<file path="src/rtl/btn_conditioner.sv">
// Multi-channel button conditioner: synchroniser, counter debounce, press/release pulses, long-press detect.
// Optional auto-repeat in HELD is compiled in with `define BTN_AUTO_REPEAT_EN; otherwise btn_repeat is tied low.
module btn_conditioner #(
   parameter int N_BTN           = 5,
   parameter int SYNC_STAGES     = 2,
   parameter int DEBOUNCE_CYCLES = 1000000,
   parameter int LONG_CYCLES     = 100000000,
   parameter int REPEAT_CYCLES   = 20000000
) (
   input  logic             clk,
   input  logic             rst_n,
   input  logic [N_BTN-1:0] btn_in,
   output logic [N_BTN-1:0] btn_level,
   output logic [N_BTN-1:0] btn_rise,
   output logic [N_BTN-1:0] btn_fall,
   output logic [N_BTN-1:0] btn_long,
   output logic [N_BTN-1:0] btn_repeat
);

   localparam int DW = $clog2(DEBOUNCE_CYCLES + 1);
   localparam int HW = $clog2(LONG_CYCLES + 1);

   typedef enum logic [1:0] {RELEASED, PRESSED, HELD} st_t;

   generate
      if (SYNC_STAGES < 2 || DEBOUNCE_CYCLES < 1 || LONG_CYCLES <= DEBOUNCE_CYCLES || REPEAT_CYCLES < 1) begin : g_bad_params
         $error("btn_conditioner: illegal parameter combination");
      end
   endgenerate

   genvar i;
   generate
      for (i = 0; i < N_BTN; i++) begin : g_ch
         logic [SYNC_STAGES-1:0] sync_q;
         logic                   s;
         logic [DW-1:0]          deb_cnt_q;
         logic                   level_q;
         logic                   toggle;
         logic                   press_acc;
         logic                   release_acc;
         logic                   rise_q;
         logic                   fall_q;
         st_t                    state_q, state_d;
         logic [HW-1:0]          hold_q, hold_d;
         logic                   long_d, long_q;

         always_ff @(posedge clk or negedge rst_n) begin
            if (!rst_n) begin
               sync_q <= '0;
            end else begin
               sync_q <= {sync_q[SYNC_STAGES-2:0], btn_in[i]};
            end
         end

         assign s           = sync_q[SYNC_STAGES-1];
         assign toggle      = (s != level_q) && (deb_cnt_q == DW'(DEBOUNCE_CYCLES - 1));
         assign press_acc   = toggle && s;
         assign release_acc = toggle && !s;

         // Counter only runs while the synchronised input disagrees with the accepted level.
         always_ff @(posedge clk or negedge rst_n) begin
            if (!rst_n) begin
               deb_cnt_q <= '0;
               level_q   <= 1'b0;
               rise_q    <= 1'b0;
               fall_q    <= 1'b0;
            end else begin
               rise_q <= press_acc;
               fall_q <= release_acc;
               if (s == level_q) begin
                  deb_cnt_q <= '0;
               end else if (toggle) begin
                  deb_cnt_q <= '0;
                  level_q   <= ~level_q;
               end else begin
                  deb_cnt_q <= deb_cnt_q + 1'b1;
               end
            end
         end

         always_ff @(posedge clk or negedge rst_n) begin
            if (!rst_n) begin
               state_q <= RELEASED;
               hold_q  <= '0;
               long_q  <= 1'b0;
            end else begin
               state_q <= state_d;
               hold_q  <= hold_d;
               long_q  <= long_d;
            end
         end

         // Release is checked first so a fall can never coincide with a long pulse.
         always_comb begin
            state_d = state_q;
            hold_d  = hold_q;
            long_d  = 1'b0;
            case (state_q)
               RELEASED: begin
                  if (press_acc) begin
                     state_d = PRESSED;
                     hold_d  = '0;
                  end
               end
               PRESSED: begin
                  if (release_acc) begin
                     state_d = RELEASED;
                  end else if (hold_q == HW'(LONG_CYCLES - 1)) begin
                     long_d  = 1'b1;
                     state_d = HELD;
                  end else begin
                     hold_d = hold_q + 1'b1;
                  end
               end
               HELD: begin
                  if (release_acc) begin
                     state_d = RELEASED;
                  end
               end
               default: state_d = RELEASED;
            endcase
         end

         assign btn_level[i] = level_q;
         assign btn_rise[i]  = rise_q;
         assign btn_fall[i]  = fall_q;
         assign btn_long[i]  = long_q;

`ifdef BTN_AUTO_REPEAT_EN
         localparam int RW = $clog2(REPEAT_CYCLES + 1);
         logic [RW-1:0] rep_cnt_q;
         logic          rep_q;

         // Counter starts from zero on entry to HELD, so the first pulse lands one full period after btn_long.
         always_ff @(posedge clk or negedge rst_n) begin
            if (!rst_n) begin
               rep_cnt_q <= '0;
               rep_q     <= 1'b0;
            end else begin
               rep_q <= 1'b0;
               if (state_q == HELD && !release_acc) begin
                  if (rep_cnt_q == RW'(REPEAT_CYCLES - 1)) begin
                     rep_cnt_q <= '0;
                     rep_q     <= 1'b1;
                  end else begin
                     rep_cnt_q <= rep_cnt_q + 1'b1;
                  end
               end else begin
                  rep_cnt_q <= '0;
               end
            end
         end

         assign btn_repeat[i] = rep_q;
`else
         assign btn_repeat[i] = 1'b0;
`endif
      end
   endgenerate

endmodule

</file>
<file path="config.mk">
export PLATFORM = ihp-sg13g2
export DESIGN_NAME = btn_conditioner
export DESIGN_NICKNAME = d
export VERILOG_FILES = /design/src/rtl/btn_conditioner.sv
export SDC_FILE = /design/constraint.sdc
export NUM_CORES = 1
export LEC_CHECK = 0
export ABC_AREA = 1
export BUFFER_PORTS_ARGS = -buffer_cell sg13g2_buf_2
export CELL_PAD_IN_SITES_DETAIL_PLACEMENT = 0
export CELL_PAD_IN_SITES_GLOBAL_PLACEMENT = 1
export CORE_MARGIN = 24
export CORE_UTILIZATION = 53
export DETAILED_ROUTE_END_ITERATION = 8
export GPL_TIMING_DRIVEN = 0
export PLACE_DENSITY = 0.86
export SLEW_MARGIN = 10
export SYNTH_ARGS = -nofsm -noshare
export SYNTH_HDL_FRONTEND = slang
export SYNTH_SLANG_ARGS = --single-unit
export TNS_END_PERCENT = 100
</file>
<file path="constraint.sdc">
create_clock -name clk -period 2.97 [get_ports clk]
set_clock_uncertainty 0.15 [all_clocks]
set_input_delay 0.1485 -clock clk [delete_from_list [all_inputs] [get_ports clk]]
set_output_delay 0.1485 -clock clk [all_outputs]
set_load 0.005 [all_outputs]
</file>
==> flow_summary.json, run 1 <==
{
  "cp.arrival_ps": 2490,
  "n_tap_cell": 0,
  "cts-root-buf": "buf_8",
  "fin_ws_ps": 499.5,
  "cp.depth": 15,
  "dpl_cell_area_um2": 24450,
  "wl_metal3_um": 15350,
  "fin_crit_ps": 2471,
  "hold_violations": 0,
  "cts_tree": "done",
  "dr.pass1.iters": 4,
  "synth_commonest_cells": "dfrbpq_1, nor2_1, inv_1",
  "drt-initial-drc-count": 370,
  "yosysWarnings": 1,
  "die_area_um2": 67290,
  "start_util_pct": 53.95,
  "fin_tns_setup_ps": 0,
  "ys_ff_latch": 275,
  "drive_above_1_share_pct": 8.534,
  "syn_inst": 1510,
  "dieHeight_um": 259.4,
  "routed-wl-metal4_um": 388,
  "hp-class": "register to register",
  "yosysMostFrequentCell": "dfrbpq_1",
  "path_delay_family": "buffers and inverters",
  "r2r_end": "g_ch[2].hold_q[25]",
  "grt_usage_pct": 6.878,
  "cts.sinks": 275,
  "holdWs_ps": 41.28,
  "setup_viol": 0,
  "final-instance-count-excl-fill": 1664,
  "min_from": "g_ch[0].sync_q[0]",
  "fmax_mhz": 404.8,
  "drv_fanout": 0,
  "grt_pass1_wl_um": 59280,
  "grt_start_max_net_pins": 9,
  "synth_top_flop_cell": "dfrbpq_1",
  "place_ws_ps": 508.3,
  "path_cells": "xor2_1, nand3b_1, nor3_1, nand2_2, nor2_2, nand2_1, buf_2, buf_1, nand2_1, buf_4, buf_1, buf_1, buf_1, a21oi_1, nor3_1",
  "critPathSlowestCell": "xor2_1",
  "io_buffers": 26,
  "p_leak_nw": 1233,
  "dp_hpwl_um": 25850,
  "viasPerCell": 5.995,
  "clk_pin_slew_ps": 20,
  "cpPeakStageDelay_ps": 250,
  "vias": 9976,
  "worstSkewPairLatency_ps": 300,
  "vdd_drop_max_mv": 7.183,
  "die_x_um": 259.4,
  "finalPower_mw": 8.437,
  "post-route-util_pct": 60.60,
  "worst-path-max-fanout": 8,
  "first_global_vias": 10212,
  "drtAntennaViolNets": 0,
  "critical_path_class": "register to register",
  "route.detailed.drc": 0,
  "place_congestion": 0.4491,
  "wl_per_cell_um": 20.92,
  "cp_common_cell": "buf_1",
  "maxSlewHeadroom_pct": 89.72,
  "final_area_um2": 26610,
  "final_nets": 1667,
  "worst-path-buf-inv": 6,
  "start_kind": "register",
  "synth.distinct_cells": 29,
  "finalCritPeriodShare_pct": 83.18,
  "core_area_um2": 43910,
  "reg2regPathDepth": 15,
  "powerDensity_nw_per_um2": 317.1,
  "hold_end": "g_ch[0].sync_q[1]",
  "area_growth_pct": 12.32,
  "ys_seq_area_share_pct": 56.87,
  "post_cts_resized": 0,
  "min_path_cells": 0,
  "endpoint_kind": "register",
  "max_cap_viol_count": 0,
  "nFillCells": 2204,
  "critPathRequiredTime_ps": 2990,
  "cts_buffers": 44,
  "worst_slew_pin_slew_ps": 257.6,
  "maxSlewViolCount": 0,
  "htreeDepth": 3,
  "grt_overflow_total": 0,
  "ios": 32,
  "syn_area_um2": 23690,
  "status": "complete, no violations",
  "dp.cells": 1609,
  "synth_top_area_share_pct": 56.87,
  "yosys-top-cells-area": "dfrbpq_1, nor2_1, nor3_1",
  "rsz0062_at_grt": "no",
  "regToRegSetupSlack_ps": 500,
  "synth_area_leader_cell": "dfrbpq_1",
  "routed_wl_um": 34810,
  "avgSynthCellArea_um2": 15.69,
  "diodes": 0,
  "fp-row-count": 55,
  "antenna_found_initial": 0,
  "clockBufferDepth": 3,
  "r2r-start": "g_ch[2].level_q",
  "drt-metal2-wl_um": 19070
}
[repair_timing]
action                    in CTS  in global routing
hold buffers                   5                  0
hold endpoints to repair       5                  0
setup buffers                  0                  0
[layout by cell type, fill, tap and decap left out]
cell / count
dfrbpq_1: 275
nor2_1: 248
inv_1: 213
nor3_1: 173
nand2_1: 137
buf_1: 114
nand3_1: 73
o21ai_1: 68
a21oi_1: 47
buf_16: 41
nor2b_1: 30
nand4_1: 29
buf_2: 28
nor4_1: 24
nor3_2: 22
and2_1: 20
nor2_2: 14
nand2b_1: 13
nand3b_1: 12
and3_1: 10
nand2_2: 9
nor2b_2: 9
a221oi_1: 9
buf_8: 9
xor2_1: 7
xnor2_1: 6
buf_4: 5
tielo: 5
dlygate4sd3_1: 5
a21o_1: 4
inv_2: 4
inv_4: 1
[kinds of logic after synthesis]
family          Yosys count  share of synthesized area [%]
compound gates          128                          5.170
xor+xnor                 13                         0.7966
buf+inv                 270                          6.825
flops                   275                          56.87
other cells               1                        0.03064
simple gates            823                          30.30
[sequential cells by signal (all words and copies together) (netlist names)]
register and count:
g_ch.long_q 5, g_ch.level_q 5, g_ch.sync_q 10, g_ch.rise_q 5, g_ch.hold_q 135, g_ch.fall_q 5, g_ch.deb_cnt_q 100, g_ch.state_q 10
[cell type report]
type	count	area, um^2	area share [%]
clock buffer	50	2072	7.788
buffer	52	417.3	1.568
sequential	275	13470	50.63
multi-input combinational	964	8591	32.29
tie	5	36.29	0.1364
inverter	218	1199	4.508
timing repair buffer	100	818.3	3.076
[how the worst max path moves through the flow]
stage / from / end / slack (ps)
2_1_floorplan: g_ch[2].level_q / g_ch[2].hold_q[20] / 1240
3_3_place_gp: rst_n / g_ch[4].deb_cnt_q[18] / -990
3_5_place_dp: g_ch[2].level_q / g_ch[2].hold_q[22] / 510
4_1_cts: g_ch[2].level_q / g_ch[2].hold_q[25] / 470
5_1_grt: g_ch[2].deb_cnt_q[10] / g_ch[2].hold_q[25] / 230
6_report: g_ch[2].level_q / g_ch[2].hold_q[25] / 500
[metal layers]
layer | up-vias | share of wire (%) | global-route usage, %
Metal5 | - | 0 | 0
Metal4 | 0 | 1.1 | 0
Metal3 | 88 | 44 | 11.11
Metal2 | 4457 | 55 | 16.99
Metal1 | 5431 | - | -
[power breakdown]
group	switching [mW]	internal, mW	total (mW)
sequential	0.00756	5.03	5.04
combinational	0.0770	0.0250	0.102
clock	1.08	2.22	3.30
Power figures use the tool's default switching activity.
==> run 2: changes to the inputs <==
--- a/config.mk
+++ b/config.mk
@@ -10,10 +10,10 @@
 export CELL_PAD_IN_SITES_DETAIL_PLACEMENT = 0
 export CELL_PAD_IN_SITES_GLOBAL_PLACEMENT = 1
 export CORE_MARGIN = 24
-export CORE_UTILIZATION = 53
+export CORE_UTILIZATION = 45
 export DETAILED_ROUTE_END_ITERATION = 8
 export GPL_TIMING_DRIVEN = 0
-export PLACE_DENSITY = 0.86
+export PLACE_DENSITY = 0.77
 export SLEW_MARGIN = 10
 export SYNTH_ARGS = -nofsm -noshare
 export SYNTH_HDL_FRONTEND = slang
==> constraint.sdc (replaced) <==
create_clock -name clk -period 2.2 [get_ports clk]
set_clock_uncertainty 0.15 [all_clocks]
set_input_delay 0.11 -clock clk [delete_from_list [all_inputs] [get_ports clk]]
set_output_delay 0.11 -clock clk [all_outputs]
set_load 0.005 [all_outputs]
==> flow_summary.json, run 2 (synthesized netlist as in run 1, its figures left out) <==
{
  "finalPower_mw": 11.43,
  "drive_above_1_share_pct": 10.66,
  "critical_path_class": "register to register",
  "post-route-util_pct": 52.41,
  "setup_viol": 0,
  "cts_buffers": 44,
  "hold_violations": 0,
  "drt-initial-drc-count": 353,
  "dp.cells": 1611,
  "largest_reg_flops": 135,
  "start_kind": "register",
  "n_tap_cell": 0,
  "dpl_cell_area_um2": 24470,
  "dr.pass1.iters": 4,
  "cts-root-buf": "buf_8",
  "final_area_um2": 27210,
  "die_x_um": 277.4,
  "route.detailed.drc": 0,
  "powerDensity_nw_per_um2": 420.1,
  "place_congestion": 0.4612,
  "area_growth_pct": 14.89,
  "clk_pin_slew_ps": 30,
  "fmax_mhz": 492.6,
  "ios": 32,
  "grt_overflow_total": 0,
  "final-instance-count-excl-fill": 1717,
  "maxSlewHeadroom_pct": 89.79,
  "fp-row-count": 60,
  "cts_tree": "done",
  "antenna_found_initial": 0,
  "grt_use_metal2_pct": 15.46,
  "grt_pass1_wl_um": 61110,
  "start_util_pct": 45.61,
  "grt_usage_pct": 6.306,
  "reg.largest.list": "g_ch.hold_q: 135 flops, g_ch.deb_cnt_q: 100 flops",
  "final_nets": 1720,
  "p_leak_nw": 1681,
  "vdd_drop_max_mv": 9.700,
  "dp_hpwl_um": 26780,
  "grt_use_metal3_pct": 10.27,
  "cp.arrival_ps": 2070,
  "use_metal4_pct": 0,
  "clockBufferDepth": 3,
  "htreeDepth": 3,
  "core_area_um2": 51930,
  "grt_busiest_layer": "Metal2",
  "worstSkewPairLatency_ps": 310,
  "die_area_um2": 76970,
  "first_global_vias": 10494,
  "max_cap_viol_count": 0,
  "mostFrequentLayoutCells": "dfrbpq_1, nor2_1, inv_1",
  "viasPerCell": 5.914,
  "drtAntennaViolNets": 0,
  "fin_crit_ps": 2030,
  "worst-path-max-fanout": 4,
  "layout_commonest_cell": "dfrbpq_1",
  "dieHeight_um": 277.4,
  "hp-class": "register to register",
  "status": "complete, no violations",
  "worst_slew_pin_slew_ps": 255.9,
  "top_register": "g_ch.hold_q",
  "maxSlewViolCount": 0,
  "io_buffers": 26,
  "drv_fanout": 0,
  "cts.sinks": 275,
  "wl_per_cell_um": 21.51,
  "routed_wl_um": 36930,
  "vias": 10155,
  "endpoint_kind": "register",
  "rsz0062_at_grt": "yes",
  "critPathRequiredTime_ps": 2240,
  "diodes": 0,
  "grt_start_max_net_pins": 9,
  "fin_tns_setup_ps": 0,
  "finalCritPeriodShare_pct": 92.27
}
-- run 2: per-layer routing --
layer   up-vias  wire length [um]  part of all wire, %
Metal2     4546             20550                   56
Metal1     5559                 -                    -
Metal5        -                 0                    0
Metal4        0               194                 0.53
Metal3       50             16190                   44
-- run 2: worst paths after layout --
check | cells past startpoint | endpoint | startpoint | slack [ps]
max | 16 | g_ch[0].deb_cnt_q[19] | g_ch[0].deb_cnt_q[0] | 170
min | 0 | g_ch[2].sync_q[1] | g_ch[2].sync_q[0] | 40
max reg2reg | 16 | g_ch[0].deb_cnt_q[19] | g_ch[0].deb_cnt_q[0] | 170
min reg2reg | 0 | g_ch[2].sync_q[1] | g_ch[2].sync_q[0] | 40
max in group asynchronous | 7 | g_ch[2].hold_q[20] | rst_n | 730
min in group asynchronous | 3 | g_ch[1].state_q[0] | rst_n | 240
-- run 2: through the flow --
step | worst slack (ps) | hold slack [ps]
6_report | 170.1 | 42.09
3_3_place_gp | -1838 | 35.19
2_1_floorplan | 469.2 | -7.770
5_1_grt | -29.66 | 44.51
4_1_cts | -15.75 | 42.86
3_5_place_dp | -243.2 | 35.32
-- run 2: power breakdown --
part	switching, mW	internal, mW	total [mW]
sequential	0.0104	6.79	6.80
clock	1.49	3.00	4.49
combinational	0.107	0.0355	0.142
-- run 2: layout make-up --
| cell class | instances | area [um^2] |
|---|---|---|
| clock buffer | 50 | 2072 |
| fill | 2931 | 24710 |
| buffer | 52 | 442.7 |
| inverter | 218 | 1210 |
| multi-input combinational | 964 | 8680 |
| timing repair buffer | 153 | 1299 |
| sequential | 275 | 13470 |
| tie | 5 | 36.29 |
-- run 2: what timing repair did --
item / 4_1_cts / 5_1_grt
endpoints found under the hold margin: 5 / 0
endpoints found under the setup margin: 66 / 94
gates resized for setup: 19 / 33
pin swaps: 5 / 26
setup buffers: 6 / 45
hold buffers: 5 / 0
-- run 2: critical path, stage by stage, from the launching register on --
cell and delay (ps):
dfrbpq_1 200, nand3_1 130, nor2b_2 100, nand2_2 70, nor2b_2 90, buf_1 90
nand3_1 100, nor2b_2 100, nand2_2 70, nor2b_2 90, nand2_2 80, nor3_2 140
nand3_1 180, buf_1 110, nor3_2 80, nor2_1 60, nor2_1 60
